==> config.mk <==
export PLATFORM = ihp-sg13g2
export DESIGN_NAME = dmem_arbiter
export DESIGN_NICKNAME = d
export VERILOG_FILES = /design/src/rtl/dmem_arbiter.sv
export SDC_FILE = /design/constraint.sdc
export NUM_CORES = 1
export LEC_CHECK = 0
export BUFFER_PORTS_ARGS = -buffer_cell sg13g2_buf_1
export CORE_UTILIZATION = 30
export CTS_CLUSTER_DIAMETER = 80
export DETAILED_ROUTE_END_ITERATION = 8
export PLACE_DENSITY = 0.75
export SLEW_MARGIN = 20
export SYNTH_ARGS = -nofsm -noshare
export SYNTH_HDL_FRONTEND = slang
export SYNTH_SLANG_ARGS = --single-unit
==> constraint.sdc <==
create_clock -name clk -period 1.05 [get_ports clk]
set_input_delay 0.0525 -clock clk [delete_from_list [all_inputs] [get_ports clk]]
set_output_delay 0.0525 -clock clk [all_outputs]
set_load 0.03 [all_outputs]
==> src/rtl/dmem_arbiter.sv <==
// Arbitrates the single-port data memory between the CPU MEM stage and a debug/loader port.
// Grants are combinational in the request cycle; read data returns exactly one cycle after a granted read.
// The CPU is stalled whenever DBG wins; dbg_lock may hold the CPU off for as long as it stays asserted.
module dmem_arbiter #(
  parameter int ADDR_W         = 10,
  parameter int MAX_CPU_STREAK = 4,
  parameter int CNT_W          = 16
) (
  input  logic              clk,
  input  logic              rst,
  input  logic              cpu_req,
  input  logic              cpu_we,
  input  logic [ADDR_W-1:0] cpu_addr,
  input  logic [31:0]       cpu_wdata,
  input  logic [3:0]        cpu_wstrb,
  output logic              cpu_stall,
  output logic [31:0]       cpu_rdata,
  output logic              cpu_rvalid,
  input  logic              dbg_req,
  input  logic              dbg_we,
  input  logic [ADDR_W-1:0] dbg_addr,
  input  logic [31:0]       dbg_wdata,
  input  logic [3:0]        dbg_wstrb,
  input  logic              dbg_lock,
  output logic              dbg_gnt,
  output logic [31:0]       dbg_rdata,
  output logic              dbg_rvalid,
  output logic              mem_en,
  output logic [3:0]        mem_we,
  output logic [ADDR_W-1:0] mem_addr,
  output logic [31:0]       mem_wdata,
  input  logic [31:0]       mem_rdata,
  output logic [CNT_W-1:0]  conflict_cnt
);

  localparam int SW = $clog2(MAX_CPU_STREAK + 1);

  typedef enum logic [1:0] {
    OWN_NONE = 2'd0,
    OWN_CPU  = 2'd1,
    OWN_DBG  = 2'd2
  } owner_t;

  logic [SW-1:0]    r_streak;
  owner_t           r_owner;
  logic [CNT_W-1:0] r_conflict;

  logic w_dbg_sel;
  logic w_cpu_gnt;
  logic w_both_req;

  // Grant decision: DBG wins on lock, on an idle CPU, or once the CPU has used up its contested streak.
  // Everything is gated by rst so requests are ignored while in reset.
  always_comb begin
    w_both_req = cpu_req & dbg_req;
    w_dbg_sel  = ~rst & dbg_req &
                 (dbg_lock | ~cpu_req | (r_streak == SW'(MAX_CPU_STREAK)));
    w_cpu_gnt  = ~rst & cpu_req & ~w_dbg_sel;
    dbg_gnt    = w_dbg_sel;
    cpu_stall  = ~rst & cpu_req & ~w_cpu_gnt;
  end

  // Memory port follows the winner; address and data are zeroed when nobody is granted.
  always_comb begin
    mem_en    = w_cpu_gnt | w_dbg_sel;
    mem_we    = 4'b0000;
    mem_addr  = '0;
    mem_wdata = '0;
    if (w_cpu_gnt) begin
      mem_we    = cpu_we ? cpu_wstrb : 4'b0000;
      mem_addr  = cpu_addr;
      mem_wdata = cpu_wdata;
    end else if (w_dbg_sel) begin
      mem_we    = dbg_we ? dbg_wstrb : 4'b0000;
      mem_addr  = dbg_addr;
      mem_wdata = dbg_wdata;
    end
  end

  // Contested CPU-win streak: grows while DBG is waiting, resets as soon as DBG wins or stops asking.
  always_ff @(posedge clk) begin
    if (rst) begin
      r_streak <= '0;
    end else if (w_dbg_sel || !dbg_req) begin
      r_streak <= '0;
    end else if (w_cpu_gnt && r_streak != SW'(MAX_CPU_STREAK)) begin
      r_streak <= r_streak + SW'(1);
    end
  end

  // Remember which port issued a read so the returning data is steered to it next cycle.
  always_ff @(posedge clk) begin
    if (rst) begin
      r_owner <= OWN_NONE;
    end else if (w_cpu_gnt && !cpu_we) begin
      r_owner <= OWN_CPU;
    end else if (w_dbg_sel && !dbg_we) begin
      r_owner <= OWN_DBG;
    end else begin
      r_owner <= OWN_NONE;
    end
  end

  // Read return steering; a read whose return cycle coincides with reset is dropped.
  always_comb begin
    cpu_rvalid = ~rst & (r_owner == OWN_CPU);
    dbg_rvalid = ~rst & (r_owner == OWN_DBG);
    cpu_rdata  = cpu_rvalid ? mem_rdata : 32'h0;
    dbg_rdata  = dbg_rvalid ? mem_rdata : 32'h0;
  end

  // Saturating count of cycles where both ports requested.
  always_ff @(posedge clk) begin
    if (rst) begin
      r_conflict <= '0;
    end else if (w_both_req && !(&r_conflict)) begin
      r_conflict <= r_conflict + CNT_W'(1);
    end
  end

  // Counter reads as zero for the whole reset window, including the first reset cycle.
  always_comb begin
    conflict_cnt = rst ? '0 : r_conflict;
  end

endmodule

==> reports/results.ini, run 1 <==
[floorplanning]
rows=30
dieArea_sq_mm=0.02321
io_pins=262
core-area_sq_mm=0.01323
initial_core_util=0.3123
fp.dieW_um=152.4
nWellTaps=0
die_h_um=152.4

[drt]
drt-pass1-iter-count=4
vias=3686
route.detailed.wl_per_inst_um=23.98
metal4_length_um=600
wl_metal2_um=8534
wl_metal3_um=8053
drc=0
drtIter0Drc=212
via_per_inst=5.141
antenna_left=0
routed_wl_um=17190

[finish]
nFillCells=706
ff_latch_area_sq_mm=0.001047
multi_input_area_sq_mm=0.002682
drive_gt1_frac=0.2636
final_nets=847
antenna_cells=0
syn2layout_area_growth_pct=85.64
fin_area_sq_mm=0.007669

[sta]
drv_slew=0
tns_ns=-8.339
maxSlewHeadroom=0.9074
rsz0062_at_grt=true
hold_viol=0
fmaxAchievable_mhz=793.7
worst_slack_ns=-0.2099
drv_fanout=0
min_period_ns=1.260
setup_viol=49
worst_pin_slew_ns=0.2323
finalCritPeriodShare=1.200
clock_skew_ns=0.008317

[setup_path]
path_max_fanout=7
cpMostUsedCell=o21ai_1
critPathCaptureType=output port
path_class=reg -> out
cp_data_arrival_time_ns=1.21
cp-start-kind=register
crit_path_cell_trace=nand2b_1 > o21ai_1 > buf_4 > buf_8 > nand4_1 > o21ai_1 > buf_2
cpPeakStageDelay_ns=0.18
critPathBufInv=3
crit_family=buffers and inverters
required_ns=1.00
crit_path_top_delay_cell=dfrbpq_1

[hold_path]
hold_path_class=in -> reg

[job]
max-cap-violations=0

[placed_design]
gp_congestion=0.6221
dp_hpwl_um=13810
io_buffers=261
placed_cell_area_sq_mm=0.006519

[clock_tree]
hold_buffers=0
cts_buffers=5
cts_tree=done
clock_latency_ns=0.19
clk_path_buf_depth=2
cts_sinks=21
cts-root-buf=buf_4
htree_levels=2
clkTransAtPathRegs_ns=0.04

[synthesis]
synth_area_leader_cell=dfrbpq_1
postSynthCellCount=369
syn_area_per_cell_sq_um=11.20
synth_seq_cells=21
yosysSeqAreaShare=0.2490
yosys_warnings=1
syn-cell-area_sq_mm=0.004131
synth_area_leaders=dfrbpq_1 (25%), and2_1 (16%), o21ai_1 (11%), nand3_1 (9.7%), inv_1 (6.2%)
synth_top_area_frac=0.2490
ys_types=26

[power]
p_leak_nw=415.6
vdd_drop_max_mv=4.803
power_w=0.002160
p_per_area_mw_per_mm2=281.7

[grt]
grt_max_degree=9
grt_pass1_wl_um=25060
grt_use_total=0.09293
grt-ovfl-total=0
antenna_found_initial=0
grt_pass1_vias=3548

[outcome]
outcome=complete, but fails checks
violations=setup timing

-- per-layer routing --
layer | part of all wire | global-route usage
Metal2 | 0.50 | 0.2308
Metal3 | 0.47 | 0.1499
Metal4 | 0.035 | 0.0005869
Metal5 | 0.00012 | 0
-- report_power, final --
part | switching (W) | internal, W
Clock | 0.000186 | 0.000184
Sequential | 0.00000299 | 0.00109
Combinational | 0.000388 | 0.000310
-- Yosys cell counts --
library cell	instances
nand2b_1	3
xor2_1	1
o21ai_1	50
nor2_1	18
inv_1	47
dfrbpq_1	21
a21o_1	2
nand4_1	11
buf_4	3
a21oi_1	11
nand3_1	44
xnor2_1	1
buf_1	19
tiehi	1
nor3_2	2
mux2_1	7
nor3_1	9
nor4_1	2
and3_1	2
nand2_1	10
nor2b_1	18
nand2_2	1
and4_1	6
and2_1	71
nor4_2	2
buf_2	7
-- cells by family after synthesis --
logic type      share of synthesized area
mux                               0.03074
other cells                      0.001757
buf+inv                            0.1212
flops                              0.2490
compound gates                     0.1401
simple gates                       0.4502
xor+xnor                         0.007027
-- path summary, 6_finish.rpt --
path | start | end | slack (ns) | cells past startpoint
hold / removal | dbg_we | r_owner[1]$_SDFF_PP0_ | 0.07 | 2
setup / recovery | r_streak[1]$_SDFFE_PP0P_ | mem_we[2] | -0.21 | 7
setup reg to reg | r_streak[1]$_SDFFE_PP0P_ | r_owner[1]$_SDFF_PP0_ | -0.11 | 8
hold reg to reg | r_conflict[13]$_SDFFE_PP0P_ | r_conflict[13]$_SDFFE_PP0P_ | 0.36 | 2
-- registers in the layout (all words and copies together), names as in the netlist --
signal and count:
r_streak 3, r_conflict 16, r_owner 2
-- metrics by stage --
stage	hold slack, ns	instances	setup WS [ns]	utilization
after global routing	0.06554	717	-0.2841	0.5798
after CTS	0.05926	703	-0.2061	0.5425
after global placement	0.2494	687	-0.006860	0.4929
final	0.06778	717	-0.2099	0.5798
after detailed placement	0.2582	687	-0.05866	0.4929
after floorplan	0.1053	389	0.006770	-
-- layout by cell type (no fill, tap or decap), types with 2 or more instances in the layout --
cell type    n
a21o_1       2
mux2_1       7
nand4_1     11
dfrbpq_1    11
nor2b_1     18
buf_16       4
nor2_1      18
and2_1      69
and4_1       5
tiehi       21
nand2_1     10
nor3_2       8
nand2b_1     3
o21ai_1     50
buf_8       26
buf_2      103
buf_4       25
inv_1       49
nor3_1       3
a21oi_2      3
nor4_2       4
buf_1      196
dfrbpq_2    10
nand3_1     44
and2_2       2
a21oi_1      8
-- layout make-up --
cell class / count / area share
repair buffers: 349 / 0.4488
tie cells: 21 / 0.01987
clock buffers: 5 / 0.009463
clock inverters: 3 / 0.002129
inverters: 47 / 0.03359
multi-input cells: 271 / 0.3497
flip-flops and latches: 21 / 0.1365
-- repair_timing --
action,in CTS,in global routing
endpoints found under the hold margin,0,0
pin swaps,18,25
setup buffers,8,14
endpoints found under the setup margin,119,128
resized for setup,140,77
Note: power is estimated with default switching activity, not from simulation.
==> run 2: changes to the inputs <==
- BUFFER_PORTS_ARGS: -buffer_cell sg13g2_buf_1 -> -buffer_cell sg13g2_buf_2
==> run 2 against run 1 <==
  * The flow still finishes with violations (setup timing)
  * Utilization up 8.0 points
  * Clock-buffer cell count unchanged
  * Hold slack worse by 0.051 ns
  * Routed wire length up 15%
  * Cell area up 14%
  * First-iteration DRC count up 29%
  * Sequential share of layout area down 1.6 points
  * Worst setup slack better by 0.033 ns
  * Clock power about the same
  * Critical endpoint is now mem_we[3]
==> reports/results.ini, run 2 (synthesized netlist as in run 1, its figures left out) <==
[floorplanning]
dieArea_sq_mm=0.02321  ; unchanged
initial_core_util=0.3123  ; unchanged
core-area_sq_mm=0.01323  ; unchanged
die_h_um=152.4  ; unchanged
io_pins=262  ; unchanged
rows=30  ; unchanged
fp.dieW_um=152.4  ; unchanged
nWellTaps=0  ; unchanged

[outcome]
violations=setup timing
outcome=complete, but fails checks

[drt]
vias=3808  ; +3.3%
drt-pass1-iter-count=4  ; unchanged
wl_metal3_um=8814  ; +9.4%
route.detailed.wl_per_inst_um=27.58  ; +15%
via_per_inst=5.304  ; +3.2%
drc=0  ; unchanged
antenna_left=0  ; unchanged
routed_wl_um=19810  ; +15%
wl_metal2_um=10200  ; +19%
drtIter0Drc=273  ; +29%
metal4_length_um=792  ; +32%

[grt]
antenna_found_initial=0  ; unchanged
grt_max_degree=9  ; unchanged
grt_use_total=0.09683  ; +0.003902
grt_pass1_vias=3556  ; +0.23%
grt-ovfl-total=0  ; unchanged
grt_pass1_wl_um=25840  ; +3.1%

[job]
max-cap-violations=0  ; unchanged

[sta]
drv_fanout=0  ; unchanged
min_period_ns=1.227  ; -0.03252 ns
clock_skew_ns=0.004852  ; -0.003465 ns
setup_viol=59  ; +20%
tns_ns=-6.567  ; +1.772 ns
worst_slack_ns=-0.1774  ; +0.03252 ns
fmaxAchievable_mhz=814.7  ; +2.6%
maxSlewHeadroom=0.9266  ; +0.01927
hold_viol=0  ; unchanged
finalCritPeriodShare=1.169  ; -0.03097
worst_pin_slew_ns=0.1840  ; -0.04832 ns
drv_slew=0  ; unchanged
rsz0062_at_grt=true

[finish]
drive_gt1_frac=0.4875  ; +0.2239
regMostFlops=r_conflict
layout_common_cells=buf_2 (215), buf_8 (78), and2_1 (63)
antenna_cells=0  ; unchanged
largest_reg_flops=16  ; unchanged
nFillCells=650  ; -7.9%
reg.largest.list=r_conflict x16, r_streak x3, r_owner x2
final_common_cell=buf_2
final_nets=848  ; +0.12%
syn2layout_area_growth_pct=111.2
fin_cells=718  ; +0.14%

[setup_path]
r2r_cells=4  ; -4
path_max_fanout=6  ; -1
worstReg2RegEnd=r_conflict[14]$_SDFFE_PP0P_
cp_data_arrival_time_ns=1.17  ; -0.04 ns
cp-start-kind=register
crit_start=r_streak[1]$_SDFFE_PP0P_
reg2reg_slack_ns=-0.02  ; +0.09 ns
required_ns=1.00  ; about the same
critical_path.endpoint=mem_we[3]
path_class=reg -> out
critPathCaptureType=output port
r2r-start=r_conflict[2]$_SDFFE_PP0P_

[clock_tree]
cts_tree=done
clock_latency_ns=0.19  ; about the same
cts_buffers=5  ; unchanged
cts_sinks=21  ; unchanged
htree_levels=2  ; unchanged
clkTransAtPathRegs_ns=0.04  ; about the same
cts-root-buf=buf_4
clk_path_buf_depth=2  ; unchanged

[placed_design]
io_buffers=261  ; unchanged
place_inst=684  ; -0.44%
gp_congestion=0.6289  ; +1.1%
place_ws_ns=-0.01569  ; +0.04296 ns
dp_hpwl_um=14720  ; +6.6%

[power]
p_leak_nw=387.5  ; -6.7%
vdd_drop_max_mv=7.440  ; +55%
p_per_area_mw_per_mm2=260.5  ; -7.5%

[hold_path]
holdPathStages=2  ; unchanged
hold_path_class=in -> reg

run 2: cell count changes in the layout (fill, tap and decap cells not counted), moves of 2 or more:
cell | previous run | this run
and2_2 | 2 | 8
dfrbpq_2 | 10 | 12
dfrbpq_1 | 11 | 9
buf_8 | 26 | 78
buf_1 | 196 | 43
and2_1 | 69 | 63
buf_16 | 4 | 6
buf_4 | 25 | 13
buf_2 | 103 | 215
run 2: routing by layer:
layer,global-route usage,up-vias,part of all wire
Metal5,0,-,0
Metal4,0.001369,0,0.040
Metal3,0.1558,139,0.45
Metal2,0.2402,1761,0.51
Metal1,-,1908,-
run 2: timing repair:
item,in CTS,in global routing
hold buffers,0,0
setup buffers,15,16
pin swaps,50,47
resized for setup,69,137
setup endpoints to repair,103,125
run 2: per-stage QoR:
| step | cell area, sq um | power (W) | utilization | hold WS, ns |
|---|---|---|---|---|
| 6_report | 8724 | 0.002272 | 0.6595 | 0.01659 |
| 4_1_cts | 7664 | 0.002193 | 0.5794 | 0.007812 |
| 5_1_grt | 8724 | 0.002369 | 0.6595 | 0.01036 |
| 2_1_floorplan | 4277 | 0.001412 | - | 0.1053 |
| 3_3_place_gp | 7007 | 0.001753 | 0.5298 | 0.2076 |
| 3_5_place_dp | 7022 | 0.001769 | 0.5309 | 0.2108 |
run 2: critical path, stage by stage, from the launching register on:
cell      delay, ns
dfrbpq_1       0.18
nand2b_1       0.08
o21ai_1        0.11
buf_4          0.16
buf_16         0.09
nand4_1        0.15
o21ai_1        0.08
buf_2          0.14
run 2: layout make-up:
class	count	area [sq um]	share of cell area
Tie cell	21	152.4	0.01747
Multi-Input combinational cell	271	2684	0.3076
Clock buffer	5	72.58	0.008319
Inverter	47	257.6	0.02953
Sequential cell	21	1051	0.1204
Clock inverter	3	16.33	0.001872
Timing Repair Buffer	350	4491	0.5148
run 2: how the worst min path moves through the flow:
stage                 from               endpoint
finish              dbg_we  r_owner[1]$_SDFF_PP0_
global placement    dbg_we  r_owner[1]$_SDFF_PP0_
global route        cpu_we  r_owner[0]$_SDFF_PP0_
detailed placement  dbg_we  r_owner[1]$_SDFF_PP0_
floorplan           dbg_we  r_owner[1]$_SDFF_PP0_
CTS                 dbg_we  r_owner[1]$_SDFF_PP0_
run 2: power by group:
part           switching (W)  internal (W)
sequential        0.00000308       0.00109
combinational       0.000406      0.000402
clock               0.000186      0.000184
==> run 3: changes to the inputs <==
- CORE_UTILIZATION: 30 -> 36
- PLACE_DENSITY: 0.75 -> 0.87
==> run 3 against run 2 <==
  * Die area fell by 13%
  * Critical endpoint is now mem_we[1]
  * Routed wire length fell by 1.5%
  * The flow still finishes with violations (setup timing)
  * Power fell by 1.2%
  * Global-route usage rose by 1.3 points
  * First-iteration DRC count rose by 15%
  * Worst setup slack got worse by 0.026 ns
==> reports/results.ini, run 3 (synthesized netlist as in run 1, its figures left out) <==
[sta]
hold_slack_ns=0.02034  ; +0.003754 ns
maxSlewHeadroom=0.8905  ; -0.03612
drv_slew=0  ; unchanged
worst_slack_ns=-0.2038  ; -0.02637 ns
hold_viol=0  ; unchanged
drv_fanout=0  ; unchanged
tns_ns=-7.921  ; -1.355 ns
finalCritPeriodShare=1.194  ; +0.02511
worst_pin_slew_ns=0.2745  ; +0.09056 ns
clock_skew_ns=0.004403  ; -0.0004490 ns
rsz0062_at_grt=true
min_period_ns=1.254  ; +0.02636 ns
setup_viol=52  ; -12%
fmaxAchievable_mhz=797.6  ; -2.1%

[setup_path]
worstReg2RegEnd=r_conflict[0]$_SDFFE_PP0P_
critPathCaptureType=output port
r2r_cells=5  ; +1
crit_path_top_delay_cell=dfrbpq_1
critical_path.endpoint=mem_we[1]
crit_start=r_streak[1]$_SDFFE_PP0P_
required_ns=1.00  ; about the same
r2r-start=r_conflict[11]$_SDFFE_PP0P_
cpPeakStageDelay_ns=0.18  ; about the same
path_max_fanout=5  ; -1
path_class=reg -> out
reg2reg_slack_ns=-0.01  ; about the same
cp-start-kind=register
cp_data_arrival_time_ns=1.20  ; +0.03 ns
cpMostUsedCell=o21ai_1
crit_path_cell_trace=nand2b_1 > o21ai_1 > buf_4 > buf_1 > nand4_1 > o21ai_1 > buf_2

[finish]
antenna_cells=0  ; unchanged
layout_common_cells=buf_2 (249), and2_1 (68), o21ai_1 (50)
regMostFlops=r_conflict
post-route-util=0.7474  ; +0.08788
drive_gt1_frac=0.4763  ; -0.01114
final_nets=848  ; unchanged
largest_reg_flops=16  ; unchanged
syn2layout_area_growth_pct=96.75
nFillCells=481  ; -26%
reg.largest.list=r_conflict x16, r_streak x3, r_owner x2
final_common_cell=buf_2

[floorplanning]
die_h_um=142.1  ; -6.7%
io_pins=262  ; unchanged
fp.dieW_um=142.1  ; -6.7%
nWellTaps=0  ; unchanged
rows=27  ; -10%
core-area_sq_mm=0.01088  ; -18%
initial_core_util=0.3799  ; +0.06753
dieArea_sq_mm=0.02020  ; -13%

[clock_tree]
clk_path_buf_depth=2  ; unchanged
cts_buffers=5  ; unchanged
hold_buffers=0  ; unchanged
clkTransAtPathRegs_ns=0.04  ; about the same
cts-root-buf=buf_4
cts_sinks=21  ; unchanged
htree_levels=2  ; unchanged
clock_latency_ns=0.19  ; about the same
cts_tree=done

[placed_design]
io_buffers=261  ; unchanged
gp_congestion=0.6094  ; -3.1%
place_ws_ns=-0.008028  ; +0.007666 ns
dp_hpwl_um=15110  ; +2.7%

[drt]
drtIter0Drc=314  ; +15%
vias=3979  ; +4.5%
routed_wl_um=19510  ; -1.5%
route.detailed.wl_per_inst_um=27.18  ; -1.5%
drc=0  ; unchanged
antenna_left=0  ; unchanged
via_per_inst=5.542  ; +4.5%
drt-pass1-iter-count=4  ; unchanged

[grt]
antenna_found_initial=0  ; unchanged
grt-ovfl-total=0  ; unchanged
grt_use_total=0.1095  ; +0.01264
grt_pass1_vias=3532  ; -0.67%
grt_use_metal3=0.1654  ; +0.009612
grt_max_degree=9  ; unchanged
globalRoute.busiestLayer=Metal2
grt_pass1_wl_um=24820  ; -4.0%
gr-usage-metal4=0.004384  ; +0.003015
metal2_usage=0.2820  ; +0.04174

[outcome]
violations=setup timing
outcome=complete, but fails checks

[power]
p_per_area_mw_per_mm2=276.3  ; +6.1%
power_w=0.002246  ; -1.2%
p_leak_nw=260.1  ; -33%
vdd_drop_max_mv=4.863  ; -35%

[job]
max-cap-violations=0  ; unchanged

[hold_path]
hold_path_class=in -> reg

==> run 3: cell types whose count changed in the layout (fill, tap and decap cells not counted) <==
cell	change
buf_2	+34
and2_1	+5
buf_8	-35
buf_16	-2
buf_1	+3
and2_2	-5
==> run 3: report_power, final <==
group	internal (W)	switching, W
registers	0.00109	0.00000329
clock network	0.000184	0.000190
logic	0.000374	0.000405
total	0.00165	0.000598
==> run 3: routing by layer <==
| layer | routed length, um | vias to the layer above |
|---|---|---|
| Metal1 | - | 1908 |
| Metal2 | 9567 | 1829 |
| Metal3 | 8400 | 240 |
| Metal4 | 1521 | 2 |
| Metal5 | 21 | - |
==> run 3: cell type report <==
type | instances | area, sq um | share of cell area
tie | 21 | 152.4 | 0.01875
clock buffer | 5 | 72.58 | 0.008929
clock inverter | 3 | 16.33 | 0.002009
inverter | 47 | 257.6 | 0.03170
multi-input combinational | 271 | 2674 | 0.3290
sequential | 21 | 1051 | 0.1292
timing repair buffer | 350 | 3905 | 0.4804
==> run 3: worst min-delay path by stage <==
stage,cells after the start,endpoint,startpoint
2_1_floorplan,1,r_owner[1]$_SDFF_PP0_,dbg_we
3_3_place_gp,2,r_owner[0]$_SDFF_PP0_,cpu_we
3_5_place_dp,2,r_owner[1]$_SDFF_PP0_,dbg_we
4_1_cts,2,r_owner[1]$_SDFF_PP0_,dbg_we
5_1_grt,2,r_owner[1]$_SDFF_PP0_,dbg_we
6_report,2,r_owner[0]$_SDFF_PP0_,cpu_we
==> run 3: per-stage QoR <==
stage,area [sq um],instances
2_1_floorplan,4277,389
3_3_place_gp,7031,686
3_5_place_dp,7038,687
4_1_cts,7410,704
5_1_grt,8129,718
6_report,8129,718
==> run 3: what timing repair did <==
action,in CTS,in global routing
pin swaps,20,40
setup buffers,9,14
resized for setup,33,89
gates cloned,0,0
setup endpoints to repair,98,114
==> run 3: worst max-delay path, delay by kind of cell (launching register included) <==
| family | cells | cell delay (ns) |
|---|---|---|
| compound gates | 2 | 0.22 |
| simple gates | 2 | 0.21 |
| flops | 1 | 0.18 |
| buf+inv | 3 | 0.39 |
